--- src/rtl/la_readout_streamer.sv ---
`default_nettype none
// ============================================================================
//  Module      : la_readout_streamer
//  Description : Readout side of the logic-analyzer capture buffer. When the
//                analyzer's capture-complete level rises, every entry of the
//                buffer is copied into a local snapshot. The snapshot is then
//                streamed one word per valid/ready handshake, followed by a
//                final word holding the XOR of all streamed entries.
//                Captures that complete while a frame is still in flight are
//                dropped and counted in a saturating overrun counter.
//  Revision    : 1.0 - initial release
// ----------------------------------------------------------------------------
//  Ports
//    clk           : single clock, rising edge
//    rst           : synchronous active-high reset
//    capture_done  : analyzer capture-complete level (0->1 = new capture)
//    entries_in    : capture buffer, LA_NUM_ENTRY+1 words of LA_ENTRY_LENGTH
//    out_data      : stream word
//    out_valid     : out_data valid
//    out_ready     : downstream accepts the word when valid && ready
//    out_first     : marks the entry-0 word
//    out_last      : marks the checksum word (end of frame)
//    busy          : a frame is being streamed
//    overrun_cnt   : number of captures dropped while busy (saturating)
// ============================================================================
module la_readout_streamer #(
    parameter int LA_ENTRY_LENGTH = 16,
    parameter int LA_NUM_ENTRY    = 15,
    parameter int OVR_CNT_W       = 8
) (
    input  logic                                         clk,
    input  logic                                         rst,
    input  logic                                         capture_done,
    input  logic [LA_NUM_ENTRY:0][LA_ENTRY_LENGTH-1:0]   entries_in,
    output logic [LA_ENTRY_LENGTH-1:0]                   out_data,
    output logic                                         out_valid,
    input  logic                                         out_ready,
    output logic                                         out_first,
    output logic                                         out_last,
    output logic                                         busy,
    output logic [OVR_CNT_W-1:0]                         overrun_cnt
);

    localparam int                   IDX_W      = (LA_NUM_ENTRY > 0) ? $clog2(LA_NUM_ENTRY + 1) : 1;
    localparam logic [IDX_W-1:0]     C_LAST_IDX = IDX_W'(LA_NUM_ENTRY);
    localparam logic [OVR_CNT_W-1:0] C_OVR_MAX  = '1;

    typedef enum logic [1:0] {
        S_IDLE   = 2'd0,
        S_STREAM = 2'd1,
        S_CSUM   = 2'd2
    } state_t;

    state_t                                     r_state;
    state_t                                     w_state_nxt;

    logic                                       r_capture_done_q;
    logic [LA_NUM_ENTRY:0][LA_ENTRY_LENGTH-1:0] r_snap;
    logic [IDX_W-1:0]                           r_index;
    logic [LA_ENTRY_LENGTH-1:0]                 r_csum;
    logic [OVR_CNT_W-1:0]                       r_overrun_cnt;

    logic                                       w_start;
    logic                                       w_accept_start;
    logic                                       w_stream_hs;

    // The edge-detect register resets to 1 so that a capture_done level that
    // is already high when reset releases is not mistaken for a new capture.
    assign w_start        = capture_done && !r_capture_done_q;
    assign w_accept_start = w_start && (r_state == S_IDLE);
    assign w_stream_hs    = (r_state == S_STREAM) && out_ready;

    assign overrun_cnt    = r_overrun_cnt;

    // ------------------------------------------------------------------------
    // State register
    // ------------------------------------------------------------------------
    always_ff @(posedge clk) begin
        if (rst) begin
            r_state <= S_IDLE;
        end else begin
            r_state <= w_state_nxt;
        end
    end

    // ------------------------------------------------------------------------
    // Next state and stream outputs. Outputs decode directly from registered
    // state, so they stay stable for as long as the state does, which is
    // exactly until the handshake that moves the frame forward.
    // ------------------------------------------------------------------------
    always_comb begin
        w_state_nxt = r_state;
        out_valid   = 1'b0;
        out_first   = 1'b0;
        out_last    = 1'b0;
        out_data    = '0;
        busy        = (r_state != S_IDLE);

        case (r_state)
            S_IDLE: begin
                if (w_start) begin
                    w_state_nxt = S_STREAM;
                end
            end

            S_STREAM: begin
                out_valid = 1'b1;
                out_data  = r_snap[r_index];
                out_first = (r_index == '0);
                if (out_ready) begin
                    w_state_nxt = (r_index == C_LAST_IDX) ? S_CSUM : S_STREAM;
                end
            end

            S_CSUM: begin
                out_valid = 1'b1;
                out_data  = r_csum;
                out_last  = 1'b1;
                if (out_ready) begin
                    w_state_nxt = S_IDLE;
                end
            end

            default: begin
                w_state_nxt = S_IDLE;
            end
        endcase
    end

    // ------------------------------------------------------------------------
    // Datapath: edge detect, snapshot, index, running checksum
    // ------------------------------------------------------------------------
    always_ff @(posedge clk) begin
        if (rst) begin
            r_capture_done_q <= 1'b1;
            r_index          <= '0;
            r_csum           <= '0;
        end else begin
            r_capture_done_q <= capture_done;

            if (w_accept_start) begin
                r_index <= '0;
                r_csum  <= '0;
            end else if (w_stream_hs) begin
                // The checksum accumulates exactly the words the consumer took,
                // so by the time the CSUM state is reached it covers all entries.
                r_csum <= r_csum ^ r_snap[r_index];
                if (r_index != C_LAST_IDX) begin
                    r_index <= r_index + 1'b1;
                end
            end
        end
    end

    // The snapshot needs no reset: it is only read after a start has loaded it.
    always_ff @(posedge clk) begin
        if (w_accept_start && !rst) begin
            r_snap <= entries_in;
        end
    end

    // ------------------------------------------------------------------------
    // Overrun counter: a start seen in any non-idle state (including the cycle
    // of the final checksum handshake) is dropped and counted.
    // ------------------------------------------------------------------------
    always_ff @(posedge clk) begin
        if (rst) begin
            r_overrun_cnt <= '0;
        end else if (w_start && (r_state != S_IDLE) && (r_overrun_cnt != C_OVR_MAX)) begin
            r_overrun_cnt <= r_overrun_cnt + 1'b1;
        end
    end

endmodule
`default_nettype wire

--- config.mk ---
export PLATFORM = ihp-sg13g2
export DESIGN_NAME = la_readout_streamer
export DESIGN_NICKNAME = d
export VERILOG_FILES = /design/src/rtl/la_readout_streamer.sv
export SDC_FILE = /design/constraint.sdc
export NUM_CORES = 1
export LEC_CHECK = 0
export ABC_CLOCK_PERIOD_IN_PS = 2700
export BUFFER_PORTS_ARGS = -buffer_cell sg13g2_buf_2
export CAP_MARGIN = 20
export CELL_PAD_IN_SITES_DETAIL_PLACEMENT = 1
export CELL_PAD_IN_SITES_GLOBAL_PLACEMENT = 1
export CORE_MARGIN = 20
export CORE_UTILIZATION = 50
export DETAILED_ROUTE_END_ITERATION = 6
export PLACE_DENSITY_LB_ADDON = 0.1
export SLEW_MARGIN = 20
export SYNTH_ARGS = -nofsm -noshare
export SYNTH_HDL_FRONTEND = slang
export SYNTH_SLANG_ARGS = --single-unit
export TNS_END_PERCENT = 50
--- constraint.sdc ---
create_clock -name clk -period 2.7 [get_ports clk]
set_input_delay 0.54 -clock clk [delete_from_list [all_inputs] [get_ports clk]]
set_output_delay 0.54 -clock clk [all_outputs]
set_load 0.005 [all_outputs]
==> results of run 1 <==
-- cell usage in the layout, fill, tap and decap left out, types with 11 or more instances in the layout --
| master | netlist | layout |
|---|---|---|
| nor2_1 | 60 | 60 |
| tiehi | 1 | 287 |
| mux4_1 | 36 | 36 |
| and2_1 | 35 | 35 |
| a21o_1 | 20 | 20 |
| a22oi_1 | 18 | 18 |
| dfrbpq_1 | 287 | 287 |
| mux2_1 | 292 | 292 |
| nor3_1 | 11 | 11 |
| buf_2 | 6 | 298 |
| buf_1 | 9 | 93 |
| nand3_1 | 17 | 17 |
| nand2_1 | 23 | 23 |
| buf_8 | 43 | 11 |
| a21oi_1 | 53 | 53 |
| buf_16 | 5 | 40 |
| inv_1 | 11 | 12 |
| o21ai_1 | 38 | 38 |
-- repair_timing --
action | CTS | global route
endpoints found under the setup margin | 0 | 1
hold endpoints to repair | 0 | 0
setup buffers | 0 | 0
gates resized for setup | 0 | 1
-- layer usage --
layer / share of wire / GRT usage
Metal3: 0.44 / 0.166
Metal5: 0 / 0
Metal4: 0.015 / 0.00129
Metal2: 0.55 / 0.261
-- logic make-up (layout without fill, tap and decap cells) --
| kind of cell | count (synthesis) | count (layout) | synth area share |
|---|---|---|---|
| xor gates and xnor gates | 9 | 9 | 0.00513 |
| other | 1 | 287 | 0.000285 |
| AOI/OAI and AO/OA | 141 | 141 | 0.0569 |
| muxes | 328 | 328 | 0.262 |
| buffers and inverters | 86 | 460 | 0.0628 |
| DFF | 287 | 287 | 0.552 |
| and+or+nand+nor | 181 | 181 | 0.0614 |
-- Yosys cell counts (all sizes together) (4+ instances only) --
| master | count | share of area |
|---|---|---|
| o21ai | 38 | 0.014 |
| a21oi | 59 | 0.022 |
| inv | 14 | 0.0043 |
| dfrbpq | 287 | 0.55 |
| a21o | 20 | 0.010 |
| nand3 | 17 | 0.0061 |
| nand2 | 24 | 0.0070 |
| nand2b | 8 | 0.0035 |
| mux2 | 292 | 0.21 |
| nand4 | 6 | 0.0026 |
| a221oi | 6 | 0.0034 |
| xor2 | 6 | 0.0034 |
| nor2b | 4 | 0.0014 |
| and2 | 35 | 0.012 |
| nor3 | 12 | 0.0046 |
| nor2 | 65 | 0.019 |
| buf | 72 | 0.059 |
| a22oi | 18 | 0.0077 |
| mux4 | 36 | 0.054 |
-- worst register-to-register path, stage delays in order (launching register included) --
cell	delay [ns]
dfrbpq_1	0.39
buf_8	0.18
buf_1	0.13
and2_1	0.11
a21oi_1	0.04
a221oi_1	0.28
o21ai_1	0.20
o21ai_1	0.15
mux2_1	0.18
-- final timing paths --
path,startpoint,end,slack [ns]
max,r_index[1],out_data[10],0.17
min,r_snap[30],r_snap[30],0.31
max reg2reg,r_index[1],r_csum[8],0.92
min reg2reg,r_snap[30],r_snap[30],0.31
-- power by group through the flow --
| stage | clock [uW] | sequential [uW] | combinational (uW) |
|---|---|---|---|
| after global placement | 0 | 7330 | 1180 |
| after global routing | 3820 | 7380 | 1340 |
| after detailed placement | 0 | 7350 | 1210 |
| final | 3640 | 7310 | 1230 |
| after floorplan | 0 | 7160 | 892 |
| after CTS | 3670 | 7310 | 1230 |
-- per-stage QoR --
step / worst slack, ns / utilization / hold WS [ns] / power, uW
after floorplan: 1.18 / - / 0.297 / 8050
after global placement: 0.490 / 0.588 / 0.307 / 8510
after detailed placement: 0.448 / 0.588 / 0.309 / 8570
after CTS: 0.111 / 0.629 / 0.319 / 12200
after global routing: 0.0197 / 0.629 / 0.323 / 12500
final: 0.171 / 0.629 / 0.315 / 12200
-- state kept, by name, indices dropped and copies added, names as in the netlist --
| name | count |
|---|---|
| r_csum | 16 |
| r_capture_done_q | 1 |
| r_index | 4 |
| r_state | 2 |
| overrun_cnt | 8 |
| r_snap | 256 |
-- area by class of cell --
| type | instances | area [um^2] | area share |
|---|---|---|---|
| clock inverters | 1 | 5.44 | 0.000172 |
| tie cells | 287 | 2080 | 0.0660 |
| repair buffers | 396 | 3470 | 0.110 |
| inverters | 14 | 109 | 0.00345 |
| clock buffers | 49 | 2030 | 0.0642 |
| multi-input cells | 659 | 9810 | 0.311 |
| flip-flops and latches | 287 | 14100 | 0.445 |
==> results.md, run 1 <==
* Worst VDD drop at 0.00357 V
* Power density over cell area at 386 nW/um^2
* Worst setup EP type: output port
* IO Port Bufs at 287
* Rows at 59
* Initial antenna violation count at 0
* Clock slew at reported path FFs at 0.03 ns
* Slew HR at 0.865
* Final Max Slew Viols at 0
* CTS Buf Count at 45
* Fin cells at 1693
* Worst Setup Path Type: reg -> out
* Post-Place Cell Area at 29500 um^2
* Seq cells post-synth at 287
* CTS sink count at 287
* CP required at 2.16 ns
* Synth Flop Type: dfrbpq_1
* Num ports at 288
* Clk pwr share at 0.299
* Setup crit start kind: flop
* Setup Skew at 0.00728 ns
* Wire per inst at 33.7 um
* First-pass GRT wire length at 82700 um
* Max-cap check violation count at 0
* Hold depth at 1
* Tmin final at 2.53 ns
* Max-fanout violation count at 0
* Slew @ Worst Pin at 0.338 ns
* Vias per cell at 5.56
* Worst path slowest cell: dfrbpq_1
* TNS Setup at 0 ns
* Wl on Metal2 at 31200 um
* Gate count after technology mapping at 1033
* Top delay family on crit path: buffers and inverters
* CP most frequent cell: buf_2
* CTS tree: built
* Antenna fix cells at 0
* Static Leakage at 1.23 uW
* Cell variety after synth at 37
* Worst path max stage delay at 0.39 ns
* Sequential share of power at 0.600
* Synth warnings at 1
* Total Wirelength at 57100 um
* Layout area overhead at 23.9%
* CP Depth at 9
* Post-placement cell count at 1643
* Post-layout nets at 1950
* Tap Cells at 0
* Crit path max fanout at 7
* Initial DRC count at 405
* Core Box Area at 50200 um^2
* Proportion of layout cells with a drive suffix above 1 at 0.219
* Synthesized area at 25500 um^2
* Fill count at 2945
* DRC at 0
* Final instance area at 31600 um^2
* Sequential share of the synthesized area at 0.552
* WL Metal3 at 25100 um
* Vias in the first global route at 10700
* Root Buffer: buf_8
* Die ar. at 70600 um^2
* DRT antenna net count at 0
* DR WL Metal4 at 829 um
* Die Wd at 266 um
* DR vias at 9409
* Overflow after GRT at 0
* Initial Utilization at 0.508
* DR pass1 iterations at 4
* Fmax at 395 MHz
* Post-DP HPWL at 47000 um
* R2R depth at 8
* CTS max path bufs at 3
* Hold buffers post-CTS at 0
* CTS H-tree lvls at 3
* Die height at 266 um
* Final hold viol count at 0
* P_sw at 2090 uW
* All-Layer GR Usage at 0.105
* Final period util at 0.937
* Status: finished, final reports clean
* RSZ-0062 raised after global routing: false
* Largest net degree at the start of global routing at 9
* Net Sw Frac at 0.172
* Setup violators final at 0
* Synth Area per Inst at 24.7 um^2
* Clock Latency Late Sink at 0.31 ns
* Arr. time, crit path at 1.99 ns
* Worst hold-check path type: reg -> reg
* Internal Power at 10100 uW
* GP Congestion at 0.556
* Crit path buf inv count at 4
* Comb pwr share at 0.101
* CP cell instances: buf_8, buf_2, buf_1, mux4_1, mux2_1, o21ai_1, a21oi_1, a21o_1, buf_2
Power figures use the tool's default switching activity.
==> run 2, diff against run 1 <==
--- a/config.mk
+++ b/config.mk
@@ -13,7 +13,7 @@
 export CORE_MARGIN = 20
 export CORE_UTILIZATION = 50
 export DETAILED_ROUTE_END_ITERATION = 6
-export PLACE_DENSITY_LB_ADDON = 0.1
+export PLACE_DENSITY_LB_ADDON = 0.3
 export SLEW_MARGIN = 20
 export SYNTH_ARGS = -nofsm -noshare
 export SYNTH_HDL_FRONTEND = slang
==> run 2 against run 1 <==
Compared with the run above: power hardly changed; maximum frequency up 1.2%; sequential power hardly changed; register-to-register slack lost 0.02 ns; critical path type unchanged; setup slack better by 0.031 ns; sequential cell count did not move; non-clock buffer count fell by 1; count of clock-buffer cells in the layout is the same.
==> results.md, run 2 (synthesis gave the netlist of run 1 again) <==
* Die ar. at 70600 um^2 (unchanged)
* Crit path buf inv count at 4 (unchanged)
* Setup Skew at 0.00775 ns (was 0.00728 ns)
* DRC at 0 (unchanged)
* First-pass GRT wire length at 83400 um (was 82700 um)
* CTS H-tree lvls at 3 (unchanged)
* TNS Setup at 0 ns (unchanged)
* Layout area overhead at 23.7% (was 23.9%)
* Proportion of layout cells with a drive suffix above 1 at 0.218 (was 0.219)
* Fill count at 2951 (was 2945)
* Max-cap check violation count at 0 (unchanged)
* RSZ-0062 raised after global routing: false (unchanged)
* RR Endpoint: r_snap[167] (was r_csum[8])
* DR vias at 9531 (was 9409)
* Tmin final at 2.50 ns (was 2.53 ns)
* Post-DP HPWL at 46600 um (was 47000 um)
* Core Util, Final at 0.628 (was 0.629)
* Largest net degree at the start of global routing at 9 (unchanged)
* Arr. time, crit path at 1.96 ns (was 1.99 ns)
* Wire per inst at 33.8 um (was 33.7 um)
* Initial DRC count at 468 (was 405)
* Commonest non-fill, non-tap cell in the layout: buf_2 (unchanged)
* Final period util at 0.925 (was 0.937)
* Vias in the first global route at 10700 (unchanged)
* Static Leakage at 1.23 uW (about the same)
* Max reg flops at 256 (unchanged)
* Crit path max fanout at 8 (was 7)
* Top delay family on crit path: buffers and inverters (unchanged)
* Post-Place Cell Area at 29500 um^2 (about the same)
* Worst setup EP type: output port (unchanged)
* Reg2Reg Launch Point: r_state[0] (was r_index[1])
* Worst hold-check path type: reg -> reg (unchanged)
* Worst path max stage delay at 0.27 ns (was 0.39 ns)
* Commonest cells after routing, fill and taps aside: buf_2, mux2_1, tiehi (was buf_2, mux2_1, dfrbpq_1, tiehi, buf_1)
* Core Box Area at 50200 um^2 (unchanged)
* Largest Register: r_snap (unchanged)
* Hold buffers post-CTS at 0 (unchanged)
* Clock slew at reported path FFs at 0.03 ns (about the same)
* Num ports at 288 (unchanged)
* Setup crit start kind: flop (unchanged)
* Initial antenna violation count at 0 (unchanged)
* Final hold viol count at 0 (unchanged)
* IO Port Bufs at 287 (unchanged)
* All-Layer GR Usage at 0.105 (about the same)
* Max-fanout violation count at 0 (unchanged)
* DRT antenna net count at 0 (unchanged)
* Antenna fix cells at 0 (unchanged)
* Worst reg2reg setup slack at 0.90 ns (was 0.92 ns)
* Post-layout nets at 1949 (was 1950)
* Die height at 266 um (unchanged)
* GP Congestion at 0.558 (was 0.556)
* Setup violators final at 0 (unchanged)
* Slew @ Worst Pin at 0.358 ns (was 0.338 ns)
* Vias per cell at 5.63 (was 5.56)
* Final Max Slew Viols at 0 (unchanged)
* Power density over cell area at 386 nW/um^2 (about the same)
* CTS tree: built (unchanged)
* CTS Buf Count at 45 (unchanged)
* Worst VDD drop at 0.00597 V (was 0.00357 V)
* Total Wirelength at 57300 um (was 57100 um)
* Worst Setup Path Type: reg -> out (unchanged)
* CTS sink count at 287 (unchanged)
* CTS max path bufs at 3 (unchanged)
* Worst Hold End: r_snap[62] (was r_snap[30])
* R2R depth at 7 (was 8)
* Clock Latency Late Sink at 0.31 ns (about the same)
* Tap Cells at 0 (unchanged)
* Slew HR at 0.857 (was 0.865)
* Final instance area at 31500 um^2 (was 31600 um^2)
* Worst path slowest cell: buf_1 (was dfrbpq_1)
* CP cell instances: buf_2, buf_1, buf_1, mux4_1, mux2_1, o21ai_1, a21oi_1, a21o_1, buf_2 (was buf_8, buf_2, buf_1, mux4_1, mux2_1, o21ai_1, a21oi_1, a21o_1, buf_2)
* Crit path from: r_index[2] (was r_index[1])
* Root Buffer: buf_8 (unchanged)
* Status: finished, final reports clean (unchanged)
* DR pass1 iterations at 4 (unchanged)
* Hold_sp: r_snap[62] (was r_snap[30])
* Hold depth at 1 (unchanged)
* Fmax at 400 MHz (was 395 MHz)
* Overflow after GRT at 0 (unchanged)
* Rows at 59 (unchanged)
* Die Wd at 266 um (unchanged)
* Initial Utilization at 0.508 (unchanged)
* CP required at 2.16 ns (about the same)
[run 2: metrics by stage]
stage	setup slack (ns)	hold WS, ns	total power (uW)	cells
2_1_floorplan	1.18	0.297	8050	1319
3_3_place_gp	0.396	0.307	8490	1642
3_5_place_dp	0.387	0.311	8540	1642
4_1_cts	0.0354	0.318	12200	1692
5_1_grt	0.0374	0.322	12500	1692
6_report	0.202	0.315	12200	1692
[run 2: how the worst max path moves through the flow]
stage,end,cells past startpoint,slack (ns)
after floorplan,out_data[12],8,1.18
after global placement,out_data[1],9,0.40
after detailed placement,out_data[1],9,0.39
after CTS,out_data[1],9,0.04
after global routing,out_data[8],9,0.04
final,out_data[8],9,0.20
[run 2: layer usage]
layer / GRT usage / wire length [um] / up-vias
Metal1: - / - / 5038
Metal5: 0 / 0 / -
Metal2: 0.262 / 31100 / 4375
Metal4: 0.000801 / 787 / 0
Metal3: 0.168 / 25400 / 118
[run 2: power breakdown]
group          switching, uW  internal (uW)
logic                    454            767
clock network           1270           2390
registers                354           6930
[run 2: repair_timing]
item	4_1_cts	5_1_grt
setup endpoints to repair	0	7
endpoints found under the hold margin	0	0
setup buffers	0	0
gates resized for setup	0	2
[run 2: final cells by class]
class	count	area, um^2	area share
Clock buffer	49	2030	0.0643
Clock inverter	1	5.44	0.000173
Inverter	14	109	0.00345
Multi-Input combinational cell	659	9810	0.311
Sequential cell	287	14100	0.446
Tie cell	287	2080	0.0661
Timing Repair Buffer	395	3420	0.108
==> run 3, diff against run 2 <==
--- a/config.mk
+++ b/config.mk
@@ -13,6 +13,7 @@
 export CORE_MARGIN = 20
 export CORE_UTILIZATION = 50
 export DETAILED_ROUTE_END_ITERATION = 6
+export GPL_TIMING_DRIVEN = 0
 export PLACE_DENSITY_LB_ADDON = 0.3
 export SLEW_MARGIN = 20
 export SYNTH_ARGS = -nofsm -noshare
==> run 3 against run 2 <==
Compared with the run above: clock power barely moved; critical endpoint is now out_data[11]; sequential share of layout area fell by 1.8 points; setup slack got worse by 0.060 ns; non-clock buffer count rose by 36; critical path type unchanged; clock skew rose by 0.0022 ns; core utilization rose by 2.7 points; sequential cell count did not move; wire length rose by 17%; via count rose by 4.9%; critical path depth rose by 3; register-to-register slack got worse by 0.25 ns; largest power group unchanged.
==> results.md, run 3 (synthesis gave the netlist of run 1 again) <==
* Worst path max stage delay at 0.39 ns (was 0.27 ns)
* DRC at 0 (unchanged)
* DR pass1 iterations at 4 (unchanged)
* Tmin final at 2.56 ns (was 2.50 ns)
* Fill count at 2833 (was 2951)
* Num ports at 288 (unchanged)
* Status: finished, final reports clean (unchanged)
* Slew HR at 0.815 (was 0.857)
* Final Max Slew Viols at 0 (unchanged)
* Final period util at 0.947 (was 0.925)
* Largest net degree at the start of global routing at 9 (unchanged)
* Largest Register: r_snap (unchanged)
* Commonest non-fill, non-tap cell in the layout: buf_2 (unchanged)
* GP Congestion at 0.558 (about the same)
* Initial Utilization at 0.508 (unchanged)
* Setup crit start kind: flop (unchanged)
* All-Layer GR Usage at 0.123 (was 0.105)
* IO Port Bufs at 286 (was 287)
* Layout area overhead at 29.0% (was 23.7%)
* Final hold viol count at 0 (unchanged)
* Vias in the first global route at 11000 (was 10700)
* Worst setup EP type: output port (unchanged)
* Worst hold-check path type: reg -> reg (unchanged)
* Setup violators final at 0 (unchanged)
* Die ar. at 70600 um^2 (unchanged)
* Power density over cell area at 373 nW/um^2 (was 386 nW/um^2)
* Setup Skew at 0.00991 ns (was 0.00775 ns)
* Post-layout nets at 1985 (was 1949)
* CP required at 2.16 ns (about the same)
* DR vias at 9995 (was 9531)
* Worst Setup Path Type: reg -> out (unchanged)
* Wire per inst at 38.9 um (was 33.8 um)
* Fmax at 391 MHz (was 400 MHz)
* TNS Setup at 0 ns (unchanged)
* Static Leakage at 1.19 uW (was 1.23 uW)
* CTS sink count at 287 (unchanged)
* CP cell instances: buf_8, buf_16, buf_4, nor2_2, buf_8, buf_1, a221oi_1, o21ai_1, buf_2, a21oi_2, a21o_1, buf_2 (was buf_2, buf_1, buf_1, mux4_1, mux2_1, o21ai_1, a21oi_1, a21o_1, buf_2)
* Core Box Area at 50200 um^2 (unchanged)
* Commonest cells after routing, fill and taps aside: buf_2, mux2_1, tiehi (unchanged)
* Die height at 266 um (unchanged)
* Clock Latency Late Sink at 0.31 ns (about the same)
* CTS tree: built (unchanged)
* Clock slew at reported path FFs at 0.03 ns (about the same)
* Post-Place Cell Area at 30600 um^2 (was 29500 um^2)
* Total Wirelength at 67300 um (was 57300 um)
* Post-DP HPWL at 54700 um (was 46600 um)
* CTS Buf Count at 45 (unchanged)
* Final instance area at 32900 um^2 (was 31500 um^2)
* FF/Latch Area at 14100 um^2 (unchanged)
* Post-layout power at 12300 uW (was 12200 uW)
* Vias per cell at 5.78 (was 5.63)
* Slew @ Worst Pin at 0.465 ns (was 0.358 ns)
* CTS max path bufs at 3 (unchanged)
* Root Buffer: buf_8 (unchanged)
* Arr. time, crit path at 2.02 ns (was 1.96 ns)
* Overflow after GRT at 0 (unchanged)
* Worst path slowest cell: a221oi_1 (was buf_1)
* Worst VDD drop at 0.00729 V (was 0.00597 V)
* Rows at 59 (unchanged)
* Initial antenna violation count at 0 (unchanged)
* Tap Cells at 0 (unchanged)
* Proportion of layout cells with a drive suffix above 1 at 0.259 (was 0.218)
* RSZ-0062 raised after global routing: false (unchanged)
* DRT antenna net count at 0 (unchanged)
* Max reg flops at 256 (unchanged)
* Antenna fix cells at 0 (unchanged)
* Fin cells at 1728 (was 1692)
* Die Wd at 266 um (unchanged)
* Post-placement cell count at 1672 (was 1642)
* Max-fanout violation count at 0 (unchanged)
* CTS H-tree lvls at 3 (unchanged)
* Crit path max fanout at 8 (unchanged)
* Max-cap check violation count at 0 (unchanged)
* Multi-input logic area at 9820 um^2 (was 9810 um^2)
* First-pass GRT wire length at 94000 um (was 83400 um)
* Hold Slack at 0.316 ns (was 0.315 ns)
* Initial DRC count at 533 (was 468)
[run 3: cell types whose count changed in the layout (fill, tap and decap cells not counted), sizes merged]
cell	before	now
buf	444	480
[run 3: stage by stage]
stage	worst slack (ns)	util
final	0.142	0.655
after global routing	0.0219	0.655
after CTS	0.0000315	0.653
after detailed placement	-0.263	0.610
after global placement	0.701	0.601
after floorplan	1.18	-
[run 3: final cells by class]
class,count,area share
inverter,14,0.00331
clock inverter,1,0.000166
clock buffer,49,0.0617
sequential,287,0.428
buffer,72,0.0454
tie,287,0.0634
multi-input combinational,659,0.299
timing repair buffer,359,0.0994
[run 3: final timing paths]
kind | to | startpoint | slack [ns] | depth (start not counted)
setup / recovery | out_data[11] | r_index[2] | 0.14 | 12
hold / removal | r_snap[38] | r_snap[38] | 0.32 | 1
hold reg to reg | r_snap[38] | r_snap[38] | 0.32 | 1
setup reg to reg | r_snap[230] | r_state[0] | 0.65 | 9
[run 3: timing repair]
action	4_1_cts	5_1_grt
gates resized for setup	20	21
setup endpoints to repair	17	13
pin swaps	3	4
hold buffers	0	0
setup buffers	4	2
[run 3: where the power goes]
part | switching, uW | total, uW | internal [uW]
combinational | 508 | 1310 | 806
clock | 1290 | 3680 | 2390
sequential | 336 | 7260 | 6930
total | 2130 | 12300 | 10100
[run 3: layer usage]
layer | GRT usage | wire (um) | vias up
Metal3 | 0.195 | 29600 | 148
Metal4 | 0.00105 | 1190 | 0
Metal2 | 0.307 | 36500 | 4729
Metal5 | 0 | 0 | -
Metal1 | - | - | 5118
[run 3: worst max-delay path, delay by kind of cell (launching register included)]
kind / cells / cell delay, ns
buffers and inverters: 7 / 0.75
AO/OA/AOI/OAI: 4 / 0.68
flip-flops: 1 / 0.19
AND/OR/NAND/NOR: 1 / 0.09
